### config.mk
export PLATFORM = asap7
export DESIGN_NAME = keypad_operand_reader
export DESIGN_NICKNAME = d
export VERILOG_FILES = /design/src/rtl/keypad_operand_reader.sv
export SDC_FILE = /design/constraint.sdc
export NUM_CORES = 1
export LEC_CHECK = 0
export BUFFER_PORTS_ARGS = -buffer_cell BUFx3_ASAP7_75t_R
export CAP_MARGIN = 30
export CORE_AREA = 2 2 12.8 13
export CORNER = BC
export CTS_BUF_LIST = BUFx2_ASAP7_75t_R
export DETAILED_ROUTE_END_ITERATION = 10
export DIE_AREA = 0 0 14.8 15
export MAX_ROUTING_LAYER = M5
export PLACE_DENSITY = 0.57
export RECOVER_POWER = 100
export REMOVE_ABC_BUFFERS = 1
export SLEW_MARGIN = 10
export SYNTH_ARGS = -nofsm -noshare
export SYNTH_HDL_FRONTEND = slang
export SYNTH_SLANG_ARGS = --single-unit
### constraint.sdc
# times in ps, capacitances in fF
create_clock -name clk -period 210 [get_ports clk]
set_input_delay 21 -clock clk [delete_from_list [all_inputs] [get_ports clk]]
set_output_delay 21 -clock clk [all_outputs]
set_load 0.5 [all_outputs]
### src/rtl/keypad_operand_reader.sv
// keypad_operand_reader: scans a 4x4 active-low keypad, debounces presses and
// builds a two-digit decimal operand that is committed with '#'.
//
// Ports:
//   clk           rising-edge clock
//   reset         synchronous, active-high reset
//   row_in        keypad rows, active-low, asynchronous to clk
//   col_drive     keypad columns, one-hot-low
//   entry_value   binary value of digits keyed so far (0..99)
//   digit_count   digits accepted in the current entry (0..2)
//   operand       last committed operand
//   operand_valid one-cycle pulse when operand updates
//   key_strobe    one-cycle pulse per accepted key
//   key_code      code of the last accepted key
module keypad_operand_reader #(
    parameter int SCAN_DIV     = 1000,
    parameter int DEBOUNCE_CNT = 20
) (
    input  logic       clk,
    input  logic       reset,
    input  logic [3:0] row_in,
    output logic [3:0] col_drive,
    output logic [6:0] entry_value,
    output logic [1:0] digit_count,
    output logic [6:0] operand,
    output logic       operand_valid,
    output logic       key_strobe,
    output logic [3:0] key_code
);

    localparam int DW = (SCAN_DIV > 1) ? $clog2(SCAN_DIV) : 1;
    localparam int CW = $clog2(DEBOUNCE_CNT + 1);

    localparam logic [1:0] S_SCAN     = 2'd0;
    localparam logic [1:0] S_DEBOUNCE = 2'd1;
    localparam logic [1:0] S_ACCEPT   = 2'd2;
    localparam logic [1:0] S_RELEASE  = 2'd3;

    logic [1:0]    state;
    logic [3:0]    sync1;
    logic [3:0]    sync2;
    logic [3:0]    pattern;
    logic [1:0]    col;
    logic [DW-1:0] div;
    logic [CW-1:0] cnt;
    logic          tick;
    logic          rows_idle;
    logic          cnt_last;
    logic [1:0]    row_idx;
    logic [3:0]    code;
    logic [6:0]    entry_next;

    assign tick      = (div == DW'(SCAN_DIV - 1));
    assign rows_idle = &sync2;
    assign cnt_last  = (cnt == CW'(DEBOUNCE_CNT - 1));
    assign col_drive = ~(4'b0001 << col);

    // Lowest low row wins when several rows are pulled down together.
    always_comb begin
        row_idx = 2'd3;
        if (!pattern[0])
            row_idx = 2'd0;
        else if (!pattern[1])
            row_idx = 2'd1;
        else if (!pattern[2])
            row_idx = 2'd2;
    end

    always_comb begin
        code = 4'h0;
        case ({row_idx, col})
            4'b00_00: code = 4'h1;
            4'b00_01: code = 4'h2;
            4'b00_10: code = 4'h3;
            4'b00_11: code = 4'hA;
            4'b01_00: code = 4'h4;
            4'b01_01: code = 4'h5;
            4'b01_10: code = 4'h6;
            4'b01_11: code = 4'hB;
            4'b10_00: code = 4'h7;
            4'b10_01: code = 4'h8;
            4'b10_10: code = 4'h9;
            4'b10_11: code = 4'hC;
            4'b11_00: code = 4'hE;
            4'b11_01: code = 4'h0;
            4'b11_10: code = 4'hF;
            default:  code = 4'hD;
        endcase
    end

    // Only used while fewer than two digits are held, so entry_value <= 9
    // and the result never exceeds 99.
    assign entry_next = entry_value * 7'd10 + {3'b000, code};

    always_ff @(posedge clk) begin
        if (reset) begin
            state         <= S_SCAN;
            sync1         <= 4'b1111;
            sync2         <= 4'b1111;
            pattern       <= 4'b1111;
            col           <= 2'd0;
            div           <= '0;
            cnt           <= '0;
            entry_value   <= 7'd0;
            digit_count   <= 2'd0;
            operand       <= 7'd0;
            operand_valid <= 1'b0;
            key_strobe    <= 1'b0;
            key_code      <= 4'h0;
        end else begin
            sync1         <= row_in;
            sync2         <= sync1;
            key_strobe    <= 1'b0;
            operand_valid <= 1'b0;
            div           <= tick ? '0 : div + 1'b1;

            case (state)
                S_SCAN: begin
                    if (tick) begin
                        if (rows_idle) begin
                            col <= col + 2'd1;
                        end else begin
                            pattern <= sync2;
                            cnt     <= '0;
                            state   <= S_DEBOUNCE;
                        end
                    end
                end
                S_DEBOUNCE: begin
                    if (tick) begin
                        if (sync2 == pattern) begin
                            if (cnt_last) begin
                                cnt   <= '0;
                                state <= S_ACCEPT;
                            end else begin
                                cnt <= cnt + 1'b1;
                            end
                        end else begin
                            cnt   <= '0;
                            col   <= col + 2'd1;
                            state <= S_SCAN;
                        end
                    end
                end
                S_ACCEPT: begin
                    key_strobe <= 1'b1;
                    key_code   <= code;
                    cnt        <= '0;
                    state      <= S_RELEASE;
                    if (code <= 4'h9) begin
                        if (digit_count < 2'd2) begin
                            entry_value <= entry_next;
                            digit_count <= digit_count + 2'd1;
                        end
                    end else if (code == 4'hE) begin
                        entry_value <= 7'd0;
                        digit_count <= 2'd0;
                    end else if (code == 4'hF) begin
                        operand       <= entry_value;
                        operand_valid <= 1'b1;
                        entry_value   <= 7'd0;
                        digit_count   <= 2'd0;
                    end
                end
                S_RELEASE: begin
                    if (tick) begin
                        if (!rows_idle) begin
                            cnt <= '0;
                        end else if (cnt_last) begin
                            cnt   <= '0;
                            state <= S_SCAN;
                        end else begin
                            cnt <= cnt + 1'b1;
                        end
                    end
                end
                default: state <= S_SCAN;
            endcase
        end
    end

endmodule

==> metrics.md, run 1 <==
| Metric | Value |
|---|---|
| Period utilization | `102.5%` |
| Largest net degree at the start of global routing | `37` |
| Clock Pin Slew Worst Setup and Hold Paths | `34 ps` |
| Area Overhead vs Synth | `26.83%` |
| Fin. Hold Viols | `0` |
| # rows | `40` |
| Die width | `14.80 um` |
| Critical-path top delay cell | `DFFHQNx2` |
| Post-route DRC | `0` |
| Hold_sp | `reset` |
| Reg-to-reg slack, setup | `-5 ps` |
| Die H | `15 um` |
| Worst slew margin | `between 60% and 70%` |
| Root Buffer | `BUFx2` |
| Crit end category | `flip-flop` |
| Wl on M2 | `between 300 and 400 um` |
| Hpwl dp | `575.3 um` |
| N_diodes | `0` |
| M3 wire length | `~360 um` |
| Status | `finished, violations left` |
| Most frequent cells in the layout | `BUFx3 (65), DFFHQNx1 (49), INVx1 (45)` |
| Total CTS buffers | `5` |
| Post-Synthesis Cells | `311` |
| Mapped Avg Cell Area | `between 0.1 and 0.15 sq um` |
| Via density | `between 5 and 6` |
| Leak | `0.03859 uW` |
| Crit path time final | `~220 ps` |
| Cell taking the most area after synthesis | `DFFHQNx1` |
| CP cell instances | `OR2x2 > OR3x1 > OA211x2 > OR2x2 > OR3x1 > OA211x2 > AOI21x1` |
| Worst path top cell family by delay | `simple AND/OR/NAND/NOR gates` |
| Fillers | `596` |
| Clock sinks | `between 50 and 60` |
| Final Util | `between 40% and 50%` |
| I/O pins | `32` |
| Longest Clk Path Bufs | `2` |
| Final setup skew | `about 5.6 ps` |
| CTS tree | `done` |
| Routed WL | `around 740 um` |
| RR Startpoint | `pattern[1]` |
| Die ar. | `around 220 sq um` |
| Leading post-synthesis cells by cell area | `DFFHQNx1 (39%), OA211x2 (5.9%), INVx1 (4.9%)` |
| Synthesized area | `just under 40 sq um` |
| Drt first pass iters | `4` |
| DP Cell Count | `466` |
| Commonest non-fill, non-tap cell in the layout | `BUFx3` |
| Final setup vio count | `3` |
| Max VDD drop | `approximately 0.0037 V` |
| Core Area | `116.1 sq um` |
| First-pass GRT wire length | `1215 um` |
| Initial Util | `between 30% and 40%` |
| Req. time, crit path | `about 240 ps` |
| Setup ws final | `-5.284 ps` |
| CP Class | `reg2reg` |
| Unrepaired setup endpoints after global routing | `yes` |
| Sequential-to-total area share from yosys stat | `around 39%` |
| Share of layout cells above drive strength 1 | `between 40% and 50%` |
| GPL Wtd Cong | `roughly 0.57` |
| Fmax | `about 4600 MHz` |
| H-tree depth | `2` |
| Vias in the first global route | `between 2000 and 3000` |
| Wire per inst | `1.509 um` |
| Pins over their slew limit | `0` |
| Asr flop ratio synth | `0%` |
| Overflow after GRT | `0` |
| Nets | `417` |
| Distinct cells, synth | `42` |
| # port buffers | `31` |
| Hold Path Class | `in2reg` |
| Clock Latency Late Sink | `between 40 and 50 ps` |
| ANT nets after route | `0` |
| Seq cells post-synth | `53` |
| CP startpoint kind | `flip-flop` |
| WP buf/inv | `0` |
| Initial DRC count | `between 70 and 80` |
| Critical Path AT | `248 ps` |
| Gr usage total | `5.368%` |
| Ys flop type | `DFFHQNx1` |
| Max-cap viol count | `0` |
| Yosys warns | `1` |
| Failing checks | `negative setup slack` |
| Power per cell area | `roughly 12000 nW/um^2` |
| Crit path largest cell delay | `~56 ps` |
| Post-Layout Cell Count | `roughly 500` |
| M4 WL | `~45 um` |
| Worst Path Max Fanout | `6` |
| Yosys top cell area share | `38.86%` |
| Worst-Margin Slew | `approximately 100 ps` |
| Worst Setup SP | `pattern[1]` |
| Routed via count | `approximately 2800` |
[report_power, final]
part           internal (uW)  switching, uW
clock network           43.3            121
logic                   18.9           16.0
registers                382           2.78
[synthesized netlist by cell type, drive strengths merged (3+ instances only)]
library cell  number
BUF               13
OAI21              6
INV               46
AOI22              3
XNOR2              9
OR2               14
FA                 3
AND2              21
AO21              17
NAND2             22
DFFHQN            53
OR5                3
OR3               23
AND3              11
AND4               4
AO22               3
XOR2               5
AOI21              3
NOR2              16
OA21               3
OA211             20
[metal layers]
| metal | up-vias | GRT usage (%) | part of all wire [%] |
|---|---|---|---|
| M6 | 0 | - | 0 |
| M4 | 15 | 1.401 | 6.1 |
| M1 | 1222 | - | - |
| M5 | 0 | 0.9688 | 1.8 |
| M7 | - | - | 0 |
| M3 | 77 | 8.321 | 49 |
| M2 | 1510 | 9.306 | 43 |
[worst reg2reg max path, delay by kind of cell (launching register included)]
family,cells,stage delay (ps)
and+or+nand+nor,4,86
AOI/OAI and AO/OA,3,65
DFF,1,56
[final timing paths]
check                        end  depth (start not counted)
hold reg to reg         sync2[1]                          1
setup reg to reg  entry_value[4]                          7
hold / removal    entry_value[4]                          3
setup / recovery  entry_value[4]                          7
[state kept, by name, indices dropped and copies added, names as in the netlist, 2 cells and up]
| signal | cells |
|---|---|
| operand | 7 |
| sync1 | 4 |
| div | 10 |
| key_code | 4 |
| state | 2 |
| entry_value | 7 |
| pattern | 4 |
| col | 2 |
| cnt | 5 |
| sync2 | 4 |
| digit_count | 2 |
[area by class of cell]
class / count / area [sq um] / share of cell area (%)
repair buffers: 103 / 8.675 / 17.20
inverters: 46 / 2.027 / 4.017
well taps: 80 / 2.333 / 4.624
clock buffers: 6 / 0.4374 / 0.8671
clock inverters: 2 / 0.1312 / 0.2601
multi-input cells: 199 / 21.33 / 42.28
flip-flops and latches: 53 / 15.51 / 30.75
[stage by stage]
step	TNS, ps	hold WS (ps)	total power (uW)	area, sq um	setup slack [ps]
after CTS	-9.700	5.743	591.0	50.71	-5.138
after detailed placement	-40.12	30.66	430.8	48.78	-10.24
after floorplan	-122.3	15.73	419.6	38.58	-18.86
after global placement	-30.52	30.51	430.5	48.78	-8.914
final	-7.977	8.276	584.6	50.45	-5.284
after global routing	-46.40	6.722	601.8	50.45	-11.25
[timing repair]
| action | CTS | global route |
|---|---|---|
| setup endpoints to repair | 10 | 18 |
| setup buffers | 4 | 1 |
| pin swaps | 14 | 7 |
| resized for setup | 5 | 2 |
| hold buffers | 10 | 0 |
| hold endpoints to repair | 7 | 0 |
[cell families after synthesis]
logic type,after synthesis,synth area share (%)
AND/OR/NAND/NOR,119,27.64
AO/OA/AOI/OAI,62,17.85
buffers and inverters,59,8.101
flip-flops,53,38.86
XOR/XNOR,14,5.682
adder cells (fa/ha/maj),4,1.870
Note: power is estimated with default switching activity, not from simulation.
==> run 2: changes to the inputs <==
--- a/config.mk
+++ b/config.mk
@@ -13,7 +13,7 @@
 export DETAILED_ROUTE_END_ITERATION = 10
 export DIE_AREA = 0 0 14.8 15
 export MAX_ROUTING_LAYER = M5
-export PLACE_DENSITY = 0.57
+export PLACE_DENSITY_LB_ADDON = 0.12
 export RECOVER_POWER = 100
 export REMOVE_ABC_BUFFERS = 1
 export SLEW_MARGIN = 10
==> constraint.sdc (replaced) <==
# times in ps, capacitances in fF
create_clock -name clk -period 210 [get_ports clk]
set_input_delay 21 -clock clk [delete_from_list [all_inputs] [get_ports clk]]
set_output_delay 21 -clock clk [all_outputs]
set_load 5 [all_outputs]
==> run 2 against run 1 <==
Against the previous run:
- the flow still finishes with violations (negative setup slack)
- critical path depth stayed put
- register-to-register slack better by 4 ps
- design area hardly changed
- via count is 1.1% higher
- combinational power hardly changed
- global-route usage is 0.26 points higher
- total power is 0.76% higher
- sequential share of layout area is 0.075 points lower
- die area stayed put
- non-clock buffer count stayed put
- first-iteration DRC count is 35% lower
- fmax is 1.8% higher
==> metrics.md, run 2 (same netlist as run 1, synthesis figures left out) <==
| Metric | Value |
|---|---|
| GPL Wtd Cong | `around 0.57` |
| Via density | `~6` |
| Wire per inst | `between 1.5 and 2 um` |
| Fillers | `621` |
| Routed WL | `slightly below 800 um` |
| Status | `finished, violations left` |
| Largest register FFs | `10` |
| Commonest non-fill, non-tap cell in the layout | `BUFx3` |
| Worst Path Max Fanout | `5` |
| Final setup vio count | `1` |
| Initial DRC count | `46` |
| Total CTS buffers | `5` |
| Post-route DRC | `0` |
| Fmax | `4727 MHz` |
| First-pass GRT wire length | `around 1300 um` |
| Vias in the first global route | `2639` |
| Crit path largest cell delay | `a little over 50 ps` |
| Largest net degree at the start of global routing | `37` |
| Fin. Hold Viols | `0` |
| Unrepaired setup endpoints after global routing | `yes` |
| Critical-path top delay cell | `DFFHQNx1` |
| Crit end category | `flip-flop` |
| Req. time, crit path | `245 ps` |
| Leak | `0.03867 uW` |
| Worst-Margin Slew | `around 100 ps` |
| Pins over their slew limit | `0` |
| Biggest register | `div` |
| H-tree depth | `2` |
| Clock Latency Late Sink | `44 ps` |
| Clock sinks | `53` |
| Fin Setup TNS | `-1.545 ps` |
| Clock Pin Slew Worst Setup and Hold Paths | `about 37 ps` |
| I/O pins | `32` |
| Post-Layout Cell Count | `slightly below 500` |
| Reg-to-reg slack, setup | `-2 ps` |
| Overflow after GRT | `0` |
| Tot Pwr | `roughly 600 uW` |
| CTS tree | `done` |
| # port buffers | `31` |
| Nets | `around 420` |
| Power per cell area | `between 10000 and 15000 nW/um^2` |
| Max VDD drop | `approximately 0.0033 V` |
| Hold slack | `6.980 ps` |
| CP Class | `reg2reg` |
| Longest Clk Path Bufs | `2` |
| Max-cap viol count | `0` |
| Core Area | `about 120 sq um` |
| Most frequent cells in the layout | `BUFx3 (63), DFFHQNx1 (51), INVx1 (45)` |
| CP startpoint kind | `flip-flop` |
| Die ar. | `222.0 sq um` |
| Period utilization | `100.7%` |
| Hpwl dp | `585.6 um` |
| DP Cell Count | `between 400 and 500` |
| Routed via count | `2854` |
| Setup ws final | `-1.545 ps` |
| Register Area | `~15 sq um` |
| Hold Path Class | `in2reg` |
| N_diodes | `0` |
| CP cell instances | `OR2x2 > OR3x1 > OA211x2 > OR2x2 > OR3x1 > OA211x2 > AOI21x1` |
| Die H | `about 15 um` |
| Area occupied by multi-input gates | `21.35 sq um` |
| Die width | `about 15 um` |
| Failing checks | `negative setup slack` |
| Gr usage total | `between 5 and 6%` |
| Drt first pass iters | `2` |
| ANT nets after route | `0` |
| Share of layout cells above drive strength 1 | `between 40% and 50%` |
| Area Overhead vs Synth | `26.91%` |
| Root Buffer | `BUFx2` |
| Crit path time final | `211.5 ps` |
| Worst slew margin | `around 68%` |
| Biggest regs | `div: 10 flops, entry_value: 7 flops, operand: 7 flops` |
| Initial Util | `~34%` |
| # rows | `40` |
| Critical Path AT | `between 200 and 250 ps` |
| Final setup skew | `roughly 4.5 ps` |
## run 2: changes by cell type in the layout (fill, tap and decap cells not counted)
cell      previous run  this run
BUFx2               41        42
DFFHQNx1            49        51
AO221x2              0         1
BUFx3               65        63
BUFx6f               3         4
AO221x1              1         0
DFFHQNx2             4         2
## run 2: per-layer routing
layer | track usage (%) | vias up | wire, um
M7 | - | - | 0
M6 | - | 0 | 0
M5 | 1.184 | 0 | 17
M4 | 1.383 | 13 | 39
M3 | 8.001 | 81 | 349
M2 | 10.58 | 1538 | 369
M1 | - | 1222 | -
## run 2: path summary, 6_finish.rpt
check,startpoint,end,cells after the start
max reg2reg,pattern[1],entry_value[4],7
min,reset,entry_value[4],3
max,pattern[1],entry_value[4],7
min reg2reg,sync1[1],sync2[1],1
## run 2: where the power goes
group	leakage, uW	switching (uW)	internal (uW)
sequential	0.00839	2.64	382
combinational	0.0299	16.2	19.0
clock	0.000342	125	43.4
total	0.0387	144	445
## run 2: cell type report
type                            instances  area share [%]
Multi-Input combinational cell        199           42.29
Clock buffer                            6          0.8666
Clock inverter                          2          0.2600
Timing Repair Buffer                  103           17.27
Tap cell                               80           4.622
Sequential cell                        53           30.68
Inverter                               46           4.015
## run 2: critical path: cells and delay by family (launching register included)
kind | cells | cell delay, ps
and+or+nand+nor | 4 | 86
DFF | 1 | 52
AOI/OAI and AO/OA | 3 | 65
## run 2: repair_timing
| item | CTS | global route |
|---|---|---|
| endpoints found under the hold margin | 7 | 0 |
| pin swaps | 7 | 16 |
| setup buffers | 2 | 4 |
| endpoints found under the setup margin | 13 | 17 |
| hold buffers | 11 | 0 |
| resized for setup | 3 | 2 |
## run 2: per-stage QoR
stage | utilization [%] | instance area [sq um] | setup slack (ps)
finish | 43.49 | 50.48 | -1.545
global route | 43.49 | 50.48 | -8.412
CTS | 43.39 | 50.36 | -2.370
detailed placement | 41.88 | 48.61 | -7.987
global placement | 41.88 | 48.61 | -6.873
floorplan | - | 38.58 | -19.11
